`config.mk`:
```
export PLATFORM = asap7
export DESIGN_NAME = tdm_mux_4to1_rr
export DESIGN_NICKNAME = d
export VERILOG_FILES = /design/src/rtl/tdm_mux_4to1_rr.sv
export SDC_FILE = /design/constraint.sdc
export NUM_CORES = 1
export LEC_CHECK = 0
export BUFFER_PORTS_ARGS = -buffer_cell BUFx2_ASAP7_75t_R
export CELL_PAD_IN_SITES_DETAIL_PLACEMENT = 1
export CELL_PAD_IN_SITES_GLOBAL_PLACEMENT = 2
export CORE_UTILIZATION = 27
export CORNER = TC
export DETAILED_ROUTE_END_ITERATION = 8
export GPL_TIMING_DRIVEN = 0
export PLACE_DENSITY = 0.79
export SLEW_MARGIN = 20
export SYNTH_ARGS = -nofsm -noshare
export SYNTH_HDL_FRONTEND = slang
export SYNTH_SLANG_ARGS = --single-unit
```
`constraint.sdc`:
```
# times in ps, capacitances in fF
create_clock -name clk -period 260 [get_ports clk]
set_clock_uncertainty 5 [all_clocks]
set_input_delay 13 -clock clk [delete_from_list [all_inputs] [get_ports clk]]
set_output_delay 13 -clock clk [all_outputs]
set_load 0.5 [all_outputs]
```
`src/rtl/tdm_mux_4to1_rr.sv`:
```
// tdm_mux_4to1_rr: round-robin 4-to-1 valid/ready gatherer with a one-word output register tagged by source channel
module tdm_mux_4to1_rr #(
    parameter int W = 1
) (
    input  logic           clk,
    input  logic           rst_n,
    input  logic [3:0]     in_valid,
    input  logic [4*W-1:0] in_data,
    output logic [3:0]     in_ready,
    output logic           out_valid,
    output logic [W-1:0]   out_data,
    output logic [1:0]     out_sel,
    input  logic           out_ready
);
    typedef enum logic {EMPTY, FULL} state_t;
    state_t         state_q, state_d;
    logic [1:0]     ptr_q, ptr_d, sel_q, sel_d, off, g;
    logic [W-1:0]   data_q, data_d;
    logic [3:0]     rot;
    logic           load, grant;
    always_comb begin
        rot      = 4'({in_valid, in_valid} >> ptr_q);
        off      = rot[0] ? 2'd0 : rot[1] ? 2'd1 : rot[2] ? 2'd2 : 2'd3;
        g        = ptr_q + off;
        load     = (state_q == EMPTY) | out_ready;
        grant    = load & rst_n & (|in_valid);
        in_ready = grant ? 4'(1) << g : 4'b0;
        data_d   = grant ? in_data[g*W +: W] : data_q;
        sel_d    = grant ? g : sel_q;
        ptr_d    = grant ? g + 2'd1 : ptr_q;
        state_d  = grant ? FULL : out_ready ? EMPTY : state_q;
    end
    always_ff @(posedge clk) begin
        if (!rst_n) begin
            state_q <= EMPTY;
            ptr_q   <= 2'd0;
            sel_q   <= 2'd0;
            data_q  <= '0;
        end else begin
            state_q <= state_d;
            ptr_q   <= ptr_d;
            sel_q   <= sel_d;
            data_q  <= data_d;
        end
    end
    assign out_valid = (state_q == FULL);
    assign out_data  = data_q;
    assign out_sel   = sel_q;
endmodule

```
# [Yosys cells after proc, flatten, opt, wreduce, memory -nomap -nowiden]
# Index checks and enable logic that the tools add are counted.
# W data, S select, Z words.
[op_classes] addsub=2 shifts=3 n_mux=6 n_bitwise=4 n_reduce_logical=2
[op_table] operator="$shr A8 B2 Y3" count=1
[op_table] operator="$mux W2" count=2
[op_table] operator="$mux W4" count=1
[op_table] operator="$reduce_or A4 Y1" count=1
[op_table] operator="$shiftx A4 B3 Y1" count=1
[op_table] operator="$shl A1 B2 Y4 const A" count=1
[op_table] operator="$mux W1" count=3
[op_table] operator="$add A2 B1 Y2 const B" count=1
[op_table] operator="$add A2 B2 Y2" count=1
[op_table] operator="$and A1 B1 Y1" count=2
[op_table] operator="$reduce_bool A2 Y1" count=1
[op_table] operator="$not A1 Y1" count=1
[op_table] operator="$or A1 B1 Y1" count=1
[totals] ff_bits=6 inputBits=11 out_inout_bits=8 word_cells=21

# [Depth between registers and ports, before layout]
# Gate-level depths: netlist (run 1).
[depth] ltp_word=7 depth_mapped=7

# [Worst setup path after synthesis (run 1)]
# OpenSTA, ideal clock, no wires.
[synth_path] path_type="reg-to-reg" startpoint="register ptr_q[1]" endpoint="register data_q, in the netlist out_data" setup_ps=6.8 t_arrival_ps=250.7 setup_slack_ps=-2.5 path_stages_with_launch=8 path_buffers=2 period_less_slack_ps=262.5 path_cell_list="DFFHQNx1 BUFx6f OR3x1 AO21x1 OA211x2 BUFx6f OR5x1 OA211x2"
[synth_between] elab_chain_len=6
[synth_lines] element="start, declared" line_no="17" text="logic [1:0] ptr_q, ptr_d, sel_q, sel_d, off, g;"
[synth_lines] element="start signal, assigned" line_no="41" text="ptr_q <= ptr_d;"
[synth_lines] element="$shr A8 B2 Y3" line_no="22" text="rot = 4'({in_valid, in_valid} >> ptr_q);"
[synth_lines] element="$mux W1" line_no="23" text="off = rot[0] ? 2'd0 : rot[1] ? 2'd1 : rot[2] ? 2'd2 : 2'd3;"
[synth_lines] element="$mux W2 (2 in series)" line_no="23"
[synth_lines] element="$add A2 B2 Y2 *" line_no="24" text="g = ptr_q + off;"
[synth_lines] element="$shiftx A4 B3 Y1 *" line_no="28" text="data_d = grant ? in_data[g*W +: W] : data_q;"
[synth_lines] element="end signal, assigned" line_no="43" text="data_q <= data_d;"
[synth_lines] element="end, declared" line_no="18" text="logic [W-1:0] data_q, data_d;"
# Mark *: on every way between the ends. The rest lies on a longest branch, timed or not.
# A chain may end at the register's enable or synchronous reset.

# [Final worst setup path (run 1)]
[layout_path] startpoint="register ptr_q[1]" endpoint="output in_ready[2]"
[layout_between] elab_chain_len=7
[layout_lines] element="$shr A8 B2 Y3" line_no="22"
[layout_lines] element="$mux W1" line_no="23"
[layout_lines] element="$mux W2 (2 in series)" line_no="23"
[layout_lines] element="$add A2 B2 Y2 *" line_no="24"
[layout_lines] element="$shl A1 B2 Y4 *" line_no="27" text="in_ready = grant ? 4'(1) << g : 4'b0;"
[layout_lines] element="$mux W4 *" line_no="27"
[layout_lines] element="end, declared" line_no="9" text="output logic [3:0] in_ready,"
# Marked as above.

==> metrics.md, run 1 <==
| Metric | Value |
|---|---|
| Mapped Area | 8.077 um^2 |
| Number of instances in the synthesized netlist | 70 |
| Crit path arrival time | 258 ps |
| Leftover overflow at the end of global routing | 0 |
| Final hold violation count | 0 |
| First-pass iteration count of the detailed router | 4 |
| Synthesis-stage register bit count | 6 |
| Post-synthesis cell type with the largest combined area | DFFHQNx1 |
| Clock tree from TritonCTS | built |
| Core footprint | 27.70 um^2 |
| Violations in the final reports | negative setup slack |
| Largest cells by area after synthesis | DFFHQNx1, AO21x1, OA21x2 |
| Share of cells above drive strength 1 | 51.96% |
| Pin count of the biggest net entering global routing | 11 |
| Number of synthesis warnings | 1 |
| Setup violators final | 5 |
| Number of nets in the layout | 115 |
| WL M4 | 14 um |
| Crit path cell chain | BUFx6f > OR3x1 > AO21x1 > OA211x2 > OA211x2 > BUFx3 |
| Final core utilization | 42.74% |
| Number of core rows | 19 |
| Final WL | 179 um |
| Async set-or-reset flop fraction in the synthesized netlist | 0% |
| Final worst-path cycle share | 106.3% |
| CP bufs+invs | 2 |
| CTS Buffer Depth | 2 |
| Predominant post-synthesis flop cell | DFFHQNx1 |
| Detailed placement HPWL | 145.8 um |
| Count of cell types in the netlist | 20 |
| Number of antenna repair diodes | 0 |
| First-iteration detailed-routing DRC count | 14 |
| Routed length on M2 | 80 um |
| Number of nets in the synthesized netlist | 81 |
| Kind of path behind the tightest hold check | in2reg |
| Area overhead of the layout relative to synthesis | 46.58% |
| Antenna-violating nets left | 0 |
| CP max stage delay | 53 ps |
| Cell family with the largest share of critical-path delay | compound AO/OA/AOI/OAI gates |
| Final cell count without fillers | 140 |
| Measured slew at the worst slew-check pin | 51.83 ps |
| Fin worst setup slack | -16.45 ps |
| Number of buffers inserted by port buffering | 18 |
| Power Dens Cells | 9547 mW/mm^2 |
| Number of global-route vias before repair | 714 |
| Sequential-to-total area share from yosys stat | 21.66% |
| VDD IR max | 4.639 mV |
| Initial cell density of the core | 29.16% |
| Status | complete, but fails checks |
| Routed len/inst | 1.279 um |
| Gpl congestion | 0.4596 |
| Cell with the most instances after synthesis | INVx1 |
| Data required time at the worst endpoint | 242 ps |
| Startpoint type of the worst setup path | flop |
| Number of buffers created by CTS | 3 |
| Fraction of synthesized cell area taken by the top area cell type | 21.66% |
| I/O pin total | 19 |
| Die footprint | 55.79 um^2 |
| CP max FO | 6 |
| Horizontal extent of the die | 7.469 um |
| H-Tree Level Count | 1 |
| Total vias in the final route | 694 |
| Leakage power | 0.01011 uW |
| Clk slew on worst S/H paths | 12 ps |
| Final Instance Area | 11.84 um^2 |
| Count of placed standard cells including taps | 126 |
| DIE HEIGHT | 7.469 um |
| Final number of max-transition violations | 0 |
| Worst Path Class, Setup | reg2out |
| Area of placed instances | 10.50 um^2 |
| Post-route DRC violation count | 0 |
| Setup repair after global routing missed its margin | yes |
| Max Clock Freq | 3617 MHz |
| Mean cell area of the mapped netlist | 0.1154 um^2 |
| Most frequent cells after synthesis | INVx1, AO21x1, DFFHQNx1, NAND2x1, OA21x2 |
| Max-Cap Viols | 0 |
| Time the worst path needs with I/O delays and setup | 276.5 ps |
| Most used cell, CP | OA211x2 |
| Slew headroom | 83.80% |
| Wire length of the first global-routing pass | 310 um |
| CTS Root Cell | BUFx2 |
| Kind of end point of the critical path | output pin |
| Detail Route M3 WL | 78 um |
| Via-to-Cell Ratio | 4.957 |
| Number of clock sinks | 6 |
| Worst path slowest cell | DFFHQNx1 |
| Total global-route track usage | 4.216% |
| Clock network latency to the later pin of the worst-skew pair | 36 ps |
## logic make-up after synthesis
| group | Yosys count | synth area share, % |
|---|---|---|
| flops | 6 | 21.66 |
| compound gates | 26 | 37.91 |
| buf+inv | 12 | 10.65 |
| simple gates | 26 | 29.78 |
## cells in the final DEF (no fill, tap or decap)
cell      instances
BUFx2            21
BUFx3            10
INVx1             9
NAND2x1           6
AO21x1            6
OA21x2            6
DFFHQNx1          6
AND3x1            5
OR3x1             4
OAI21x1           4
OA211x2           3
NOR2x1            3
OR2x2             2
BUFx6f            2
AOI21x1           2
OA31x2            2
AOI211x1          2
BUFx8             1
OR2x4             1
NOR2x2            1
AND2x4            1
AND2x2            1
AO21x2            1
NOR3x1            1
OR5x1             1
BUFx4f            1
## per-stage QoR
stage / TNS [ps] / worst slack (ps) / hold WS, ps / total power, uW
detailed placement: -9.057 / -9.057 / 39.44 / 85.58
floorplan: -1.323 / -1.323 / 11.09 / 73.40
finish: -61.67 / -16.45 / 4.330 / 113.0
CTS: -73.37 / -17.72 / 3.477 / 112.0
global route: -112.8 / -24.21 / 2.538 / 118.4
global placement: -9.714 / -9.714 / 39.45 / 85.08
## per-layer routing
metal,vias up,part of all wire (%),GRT usage [%]
M1,308,-,-
M2,356,45,9.385
M3,22,44,7.739
M4,8,7.8,1.667
M5,0,3.4,1.922
M6,0,0,0
M7,-,0,0
## path summary, 6_finish.rpt
kind / from / endpoint / slack (ps) / cells past startpoint
hold reg to reg: out_sel[0]$_SDFFE_PN0P_ / out_sel[0]$_SDFFE_PN0P_ / 47 / 1
hold / removal: out_ready / out_valid$_SDFFE_PN0P_ / 4 / 3
setup reg to reg: ptr_q[1]$_SDFFE_PN0P_ / out_data$_SDFFE_PN0P_ / -14 / 7
setup / recovery: ptr_q[1]$_SDFFE_PN0P_ / in_ready[2] / -16 / 6
## sequential cells by signal, indices dropped and copies added, names as in the netlist
name,flops
out_data,1
out_valid,1
out_sel,2
ptr_q,2
## layout make-up
type | count | area, um^2
fillers | 197 | 15.86
multi-input cells | 52 | 5.599
repair buffers | 30 | 2.449
flip-flops and latches | 6 | 1.750
well taps | 38 | 1.108
inverters | 9 | 0.3937
plain buffers | 2 | 0.3208
clock buffers | 3 | 0.2187
## tightest hold or removal path, delay by kind of cell
family,cells,cell delay (ps)
AOI/OAI and AO/OA,1,22
buffers and inverters,1,14
and+or+nand+nor,1,8
## power breakdown
| part | internal (uW) | switching, uW | leakage (uW) | total, uW |
|---|---|---|---|---|
| clock | 11.7 | 9.47 | 0.000205 | 21.2 |
| sequential | 32.7 | 1.68 | 0.00137 | 34.3 |
| combinational | 31.2 | 26.3 | 0.00853 | 57.5 |
## repair_timing
action / 4_1_cts / 5_1_grt
hold buffers: 1 / 0
endpoints found under the hold margin: 1 / 0
gates resized for setup: 3 / 2
endpoints found under the setup margin: 5 / 5
pin swaps: 7 / 5
setup buffers: 9 / 2
No activity file was read; power rests on OpenSTA's default activity.
==> run 2: changes to the inputs <==
Settings changed: CELL_PAD_IN_SITES_DETAIL_PLACEMENT 1 to unset, CELL_PAD_IN_SITES_GLOBAL_PLACEMENT 2 to unset, CORE_UTILIZATION 27 to 45, PLACE_DENSITY 0.79 to 0.75.
==> metrics.md, run 2 (synthesized netlist as in run 1, its figures left out) <==
| Metric | Value |
|---|---|
| Status | complete, but fails checks |
| Violations in the final reports | negative setup slack |
| Number of antenna repair diodes | 0 |
| CP bufs+invs | 2 |
| Number of global-route vias before repair | 727 |
| Relative contribution of combinational cells to total power | 50.9% |
| Power Dens Cells | 9754 mW/mm^2 |
| Number of clock sinks | 6 |
| Fin worst setup slack | -15.29 ps |
| CP max FO | 7 |
| Number of buffers inserted by port buffering | 18 |
| Final WL | 167 um |
| Number of cells traversed by the worst register-to-register path | 7 |
| Leakage power | 0.009963 uW |
| Clock network latency to the later pin of the worst-skew pair | 35 ps |
| Cell family with the largest share of critical-path delay | compound AO/OA/AOI/OAI gates |
| Commonest non-fill, non-tap cell in the layout | BUFx2 |
| Kind of path behind the tightest hold check | in2reg |
| Final worst-path cycle share | 105.9% |
| Register share of total power | 30.8% |
| Hold Path Sink | out_valid$_SDFFE_PN0P_ |
| Clk slew on worst S/H paths | 11 ps |
| Slew headroom | 83.58% |
| Final number of max-transition violations | 0 |
| Count of placed standard cells including taps | 118 |
| Area occupied by multi-input gates | 5.599 um^2 |
| Count of fill cells added during filler insertion | 104 |
| Data required time at the worst endpoint | 242 ps |
| First-pass iteration count of the detailed router | 3 |
| Number of core rows | 15 |
| VDD IR max | 3.721 mV |
| Max Clock Freq | 3632 MHz |
| Number of cells on the worst hold path | 3 |
| Leftover overflow at the end of global routing | 0 |
| Final cell count without fillers | 131 |
| Power Internal | 75.05 uW |
| Antenna-violating nets left | 0 |
| Max-Cap Viols | 0 |
| Via-to-Cell Ratio | 5.344 |
| Number of nets in the layout | 114 |
| I/O pin total | 19 |
| Net switching component of the power | 37.00 uW |
| Startpoint type of the worst setup path | flop |
| Time the worst path needs with I/O delays and setup | 275.3 ps |
| Area overhead of the layout relative to synthesis | 42.24% |
| Wire length of the first global-routing pass | 290 um |
| Worst reg2reg setup slack | -13 ps |
| RR Startpoint | ptr_q[1]$_SDFFE_PN0P_ |
| Switching portion of total power | 33.02% |
| Setup violators final | 5 |
| WL M4 | 18 um |
| Crit path cell chain | BUFx6f > OR3x1 > AO21x1 > OA211x2 > OA211x2 > BUFx3 |
| Setup repair after global routing missed its margin | yes |
| Horizontal extent of the die | 6.236 um |
| Routed length on M2 | 59 um |
| Detailed placement HPWL | 118.6 um |
| Routed len/inst | 1.275 um |
| Share of power burned in the clock network | 18.3% |
| DIE HEIGHT | 6.236 um |
| Clock tree from TritonCTS | built |
| Post-route DRC violation count | 0 |
| Endpoint of the worst register-to-register path | out_data$_SDFFE_PN0P_ |
| Final hold violation count | 0 |
| CTS Buffer Depth | 2 |
| Final Power | 112.1 uW |
| Initial cell density of the core | 47.96% |
| CP max stage delay | 51 ps |
| Most used cell, CP | OA211x2 |
| CTS Root Cell | BUFx2 |
| Pin count of the biggest net entering global routing | 8 |
| Share of cells above drive strength 1 | 51.49% |
| Total global-route track usage | 6.282% |
| Die footprint | 38.89 um^2 |
| Worst path slowest cell | DFFHQNx1 |
| First-iteration detailed-routing DRC count | 6 |
| H-Tree Level Count | 1 |
| Worst Path Class, Setup | reg2out |
| Total vias in the final route | 700 |
| Gpl congestion | 0.4716 |
| Crit path arrival time | 257 ps |
| Commonest non-fill, non-tap cells in the layout | BUFx2, BUFx3, INVx1 |
| Measured slew at the worst slew-check pin | 52.55 ps |
| Register area | 1.750 um^2 |
| Kind of end point of the critical path | output pin |
| Hold wc startpoint | out_ready |
| Number of buffers created by CTS | 3 |
| Core footprint | 16.84 um^2 |
| Detail Route M3 WL | 80 um |
run 2: cell types whose count changed in the layout (fill, tap and decap cells not counted):
cell and delta:
BUFx8 -1, BUFx6f -1, NOR2x2 -1, BUFx10 +1
NAND2x1 -1, NAND2x2 +1, NOR2x1 +1
run 2: stage by stage:
stage | util (%) | hold slack (ps) | setup WS, ps | instance area [um^2] | setup TNS [ps]
6_report | 68.23 | 4.147 | -15.29 | 11.49 | -52.29
3_3_place_gp | 60.95 | 38.62 | -7.182 | 10.26 | -7.182
3_5_place_dp | 60.95 | 38.32 | -7.671 | 10.26 | -7.671
2_1_floorplan | - | 11.09 | -1.323 | 8.077 | -1.323
5_1_grt | 68.23 | 4.807 | -24.33 | 11.49 | -97.02
4_1_cts | 67.71 | 3.728 | -15.45 | 11.40 | -60.23
run 2: what timing repair did:
item / CTS / global route
pin swaps: 6 / 4
setup buffers: 10 / 0
hold buffers: 1 / 0
endpoints found under the hold margin: 1 / 0
setup endpoints to repair: 4 / 5
resized for setup: 4 / 2
run 2: power by group through the flow:
stage	clock [uW]	combinational, uW	sequential, uW
3_5_place_dp	0	49.6	35.0
2_1_floorplan	0	38.5	34.9
5_1_grt	22.2	59.7	34.7
3_3_place_gp	0	49.4	35.0
6_report	20.5	57.0	34.5
4_1_cts	21.0	56.0	34.4
run 2: worst max-delay path by stage:
stage	slack (ps)	start	cells past startpoint	to
3_3_place_gp	-7	ptr_q[1]$_SDFFE_PN0P_	7	out_data$_SDFFE_PN0P_
5_1_grt	-24	ptr_q[1]$_SDFFE_PN0P_	6	in_ready[2]
4_1_cts	-15	ptr_q[1]$_SDFFE_PN0P_	6	in_ready[2]
2_1_floorplan	-1	ptr_q[1]$_SDFFE_PN0P_	7	out_data$_SDFFE_PN0P_
6_report	-15	ptr_q[1]$_SDFFE_PN0P_	6	in_ready[2]
3_5_place_dp	-8	ptr_q[1]$_SDFFE_PN0P_	7	out_data$_SDFFE_PN0P_
run 2: final cells by class:
class                   count  share of cell area [%]
plain buffers               2                   3.046
clock buffers               3                   1.904
inverters                   9                   3.426
multi-input cells          52                   48.73
flip-flops and latches      6                   15.23
well taps                  30                   7.614
repair buffers             29                   20.05
run 2: routing by layer:
metal / vias up / part of all wire [%] / track usage [%]
M7: - / 0 / 0
M5: 0 / 4.8 / 3.563
M1: 306 / - / -
M4: 9 / 11 / 2.317
M6: 0 / 0 / 0
M3: 30 / 48 / 13.19
M2: 355 / 35 / 11.56
run 2: worst register-to-register path, stage by stage (launching register included):
cell and delay (ps):
DFFHQNx1 51, BUFx6f 25, OR3x1 28, AO21x1 24
OA211x2 39, BUFx4f 24, OR5x1 37, OA211x2 36
==> run 3: changes to the inputs <==
Settings changed: REMOVE_ABC_BUFFERS set to 1.
==> metrics.md, run 3 (synthesized netlist as in run 1, its figures left out) <==
| Metric | Value |
|---|---|
| Status | complete, but fails checks |
| Violations in the final reports | negative setup slack |
| Number of antenna repair diodes | 0 |
| Setup repair after global routing missed its margin | yes |
| Final hold violation count | 0 |
| VDD IR max | 3.331 mV |
| M3 track demand over resource | 12.74% |
| Number of global-route vias before repair | 707 |
| Final total negative setup slack | -92.66 ps |
| Wire length of the first global-routing pass | 276 um |
| Final worst-path cycle share | 109.1% |
| CP bufs+invs | 1 |
| Clock network latency to the later pin of the worst-skew pair | 35 ps |
| Detailed placement HPWL | 118 um |
| Power Dens Cells | 9772 mW/mm^2 |
| Via-to-Cell Ratio | 5.356 |
| Startpoint type of the worst setup path | flop |
| CTS Root Cell | BUFx2 |
| Antenna-violating nets left | 0 |
| Horizontal extent of the die | 6.236 um |
| Max Clock Freq | 3524 MHz |
| Total number of cells along the worst setup path | 5 |
| Number of buffers inserted by port buffering | 18 |
| Worst Path Class, Setup | reg2out |
| Register area | 1.779 um^2 |
| Worst reg2reg setup slack | -22 ps |
| Clock tree from TritonCTS | built |
| Most used cell, CP | OA211x2 |
| Leftover overflow at the end of global routing | 0 |
| Area overhead of the layout relative to synthesis | 44.59% |
| Number of nets in the layout | 118 |
| Number of cells traversed by the worst register-to-register path | 6 |
| Leakage power | 0.01013 uW |
| Crit path arrival time | 266 ps |
| CP max FO | 8 |
| Final WL | 168 um |
| GR Util M4 | 3.013% |
| CTS Buffer Depth | 2 |
| Startpoint of the worst setup timing path | ptr_q[1]$_SDFFE_PN0P_ |
| Routed len/inst | 1.244 um |
| CP max stage delay | 76 ps |
| Number of clock sinks | 6 |
| Cell family with the largest share of critical-path delay | compound AO/OA/AOI/OAI gates |
| Capturing instance or port of the critical path | in_ready[2] |
| Number of buffers created by CTS | 3 |
| Kind of path behind the tightest hold check | in2reg |
| Final Power | 114.1 uW |
| Final number of max-transition violations | 0 |
| Slew headroom | 83.91% |
| Endpoint of the worst register-to-register path | out_data$_SDFFE_PN0P_ |
| Share of cells above drive strength 1 | 55.24% |
| Pin count of the biggest net entering global routing | 9 |
| Number of core rows | 15 |
| H-Tree Level Count | 1 |
| M2 Resource Use GR | 10.54% |
| Gpl congestion | 0.4620 |
| Commonest non-fill, non-tap cells in the layout | BUFx2, BUFx3, INVx1 |
| Worst path slowest cell | DFFHQNx2 |
| Total vias in the final route | 723 |
| Total global-route track usage | 6.102% |
| Commonest non-fill, non-tap cell in the layout | BUFx2 |
| Number of cells on the worst hold path | 3 |
| Initial cell density of the core | 47.96% |
| Max-Cap Viols | 0 |
| First-iteration detailed-routing DRC count | 19 |
| I/O pin total | 19 |
| Post-route DRC violation count | 0 |
| Kind of end point of the critical path | output pin |
| Die footprint | 38.89 um^2 |
| Count of fill cells added during filler insertion | 94 |
| Clk slew on worst S/H paths | 12 ps |
| Time the worst path needs with I/O delays and setup | 283.8 ps |
| RR Startpoint | ptr_q[1]$_SDFFE_PN0P_ |
| Core footprint | 16.84 um^2 |
| Fin worst setup slack | -23.76 ps |
| Area occupied by multi-input gates | 5.599 um^2 |
| First-pass iteration count of the detailed router | 2 |
| Measured slew at the worst slew-check pin | 51.49 ps |
| Routing layer with the top usage in global route | M3 |
| Setup violators final | 6 |
| Crit path cell chain | OR3x1 > AO21x1 > OA211x2 > OA211x2 > BUFx3 |
| Data required time at the worst endpoint | 242 ps |
| DIE HEIGHT | 6.236 um |
[run 3: cell types whose count changed in the layout (fill, tap and decap cells not counted), sizes merged]
cell	delta
BUF	+4
[run 3: repair_timing]
item,CTS,global route
pin swaps,8,4
hold buffers,1,0
setup buffers,14,2
resized for setup,7,0
endpoints found under the hold margin,1,0
endpoints found under the setup margin,5,6
[run 3: area by class of cell]
cell class	instances	share of cell area, %
sequential	6	15.23
multi-input combinational	52	47.94
tap	30	7.491
timing repair buffer	35	24.09
clock buffer	3	1.873
inverter	9	3.371
[run 3: power by group]
group | internal [uW] | switching (uW) | total [uW]
Clock | 11.7 | 9.23 | 20.9
Sequential | 33.0 | 3.29 | 36.3
Combinational | 31.7 | 25.2 | 56.9
Total | 76.4 | 37.7 | 114
[run 3: layer usage]
| metal | vias up | wire length, um | share of wire (%) |
|---|---|---|---|
| M1 | 314 | - | - |
| M2 | 360 | 60 | 36 |
| M3 | 38 | 80 | 48 |
| M4 | 11 | 17 | 10 |
| M5 | 0 | 9 | 5.4 |
| M6 | 0 | 0 | 0 |
| M7 | - | 0 | 0 |
[run 3: worst register-to-register path, stage by stage (launching register included)]
cell and delay, ps:
DFFHQNx2 76, OR3x1 37, AO21x1 23, OA211x2 39
BUFx3 23, OR5x1 38, OA211x2 36
[run 3: how the worst min path moves through the flow]
stage                     startpoint                endpoint
final                      out_ready  out_valid$_SDFFE_PN0P_
after global routing       out_ready  out_valid$_SDFFE_PN0P_
after CTS                  out_ready  out_valid$_SDFFE_PN0P_
after detailed placement       rst_n  out_valid$_SDFFE_PN0P_
after global placement         rst_n  out_valid$_SDFFE_PN0P_
after floorplan                rst_n  out_valid$_SDFFE_PN0P_
[run 3: per-stage QoR]
stage | setup WS (ps) | cell area, um^2 | hold WS, ps | instances | utilization (%)
2_1_floorplan | -6.334 | 7.611 | 11.09 | 67 | -
3_5_place_dp | -17.84 | 9.798 | 38.58 | 115 | 58.18
6_report | -23.76 | 11.68 | 4.465 | 135 | 69.35
4_1_cts | -23.62 | 11.50 | 3.470 | 133 | 68.31
3_3_place_gp | -18.04 | 9.798 | 38.96 | 115 | 58.18
5_1_grt | -30.15 | 11.68 | 2.547 | 135 | 69.35
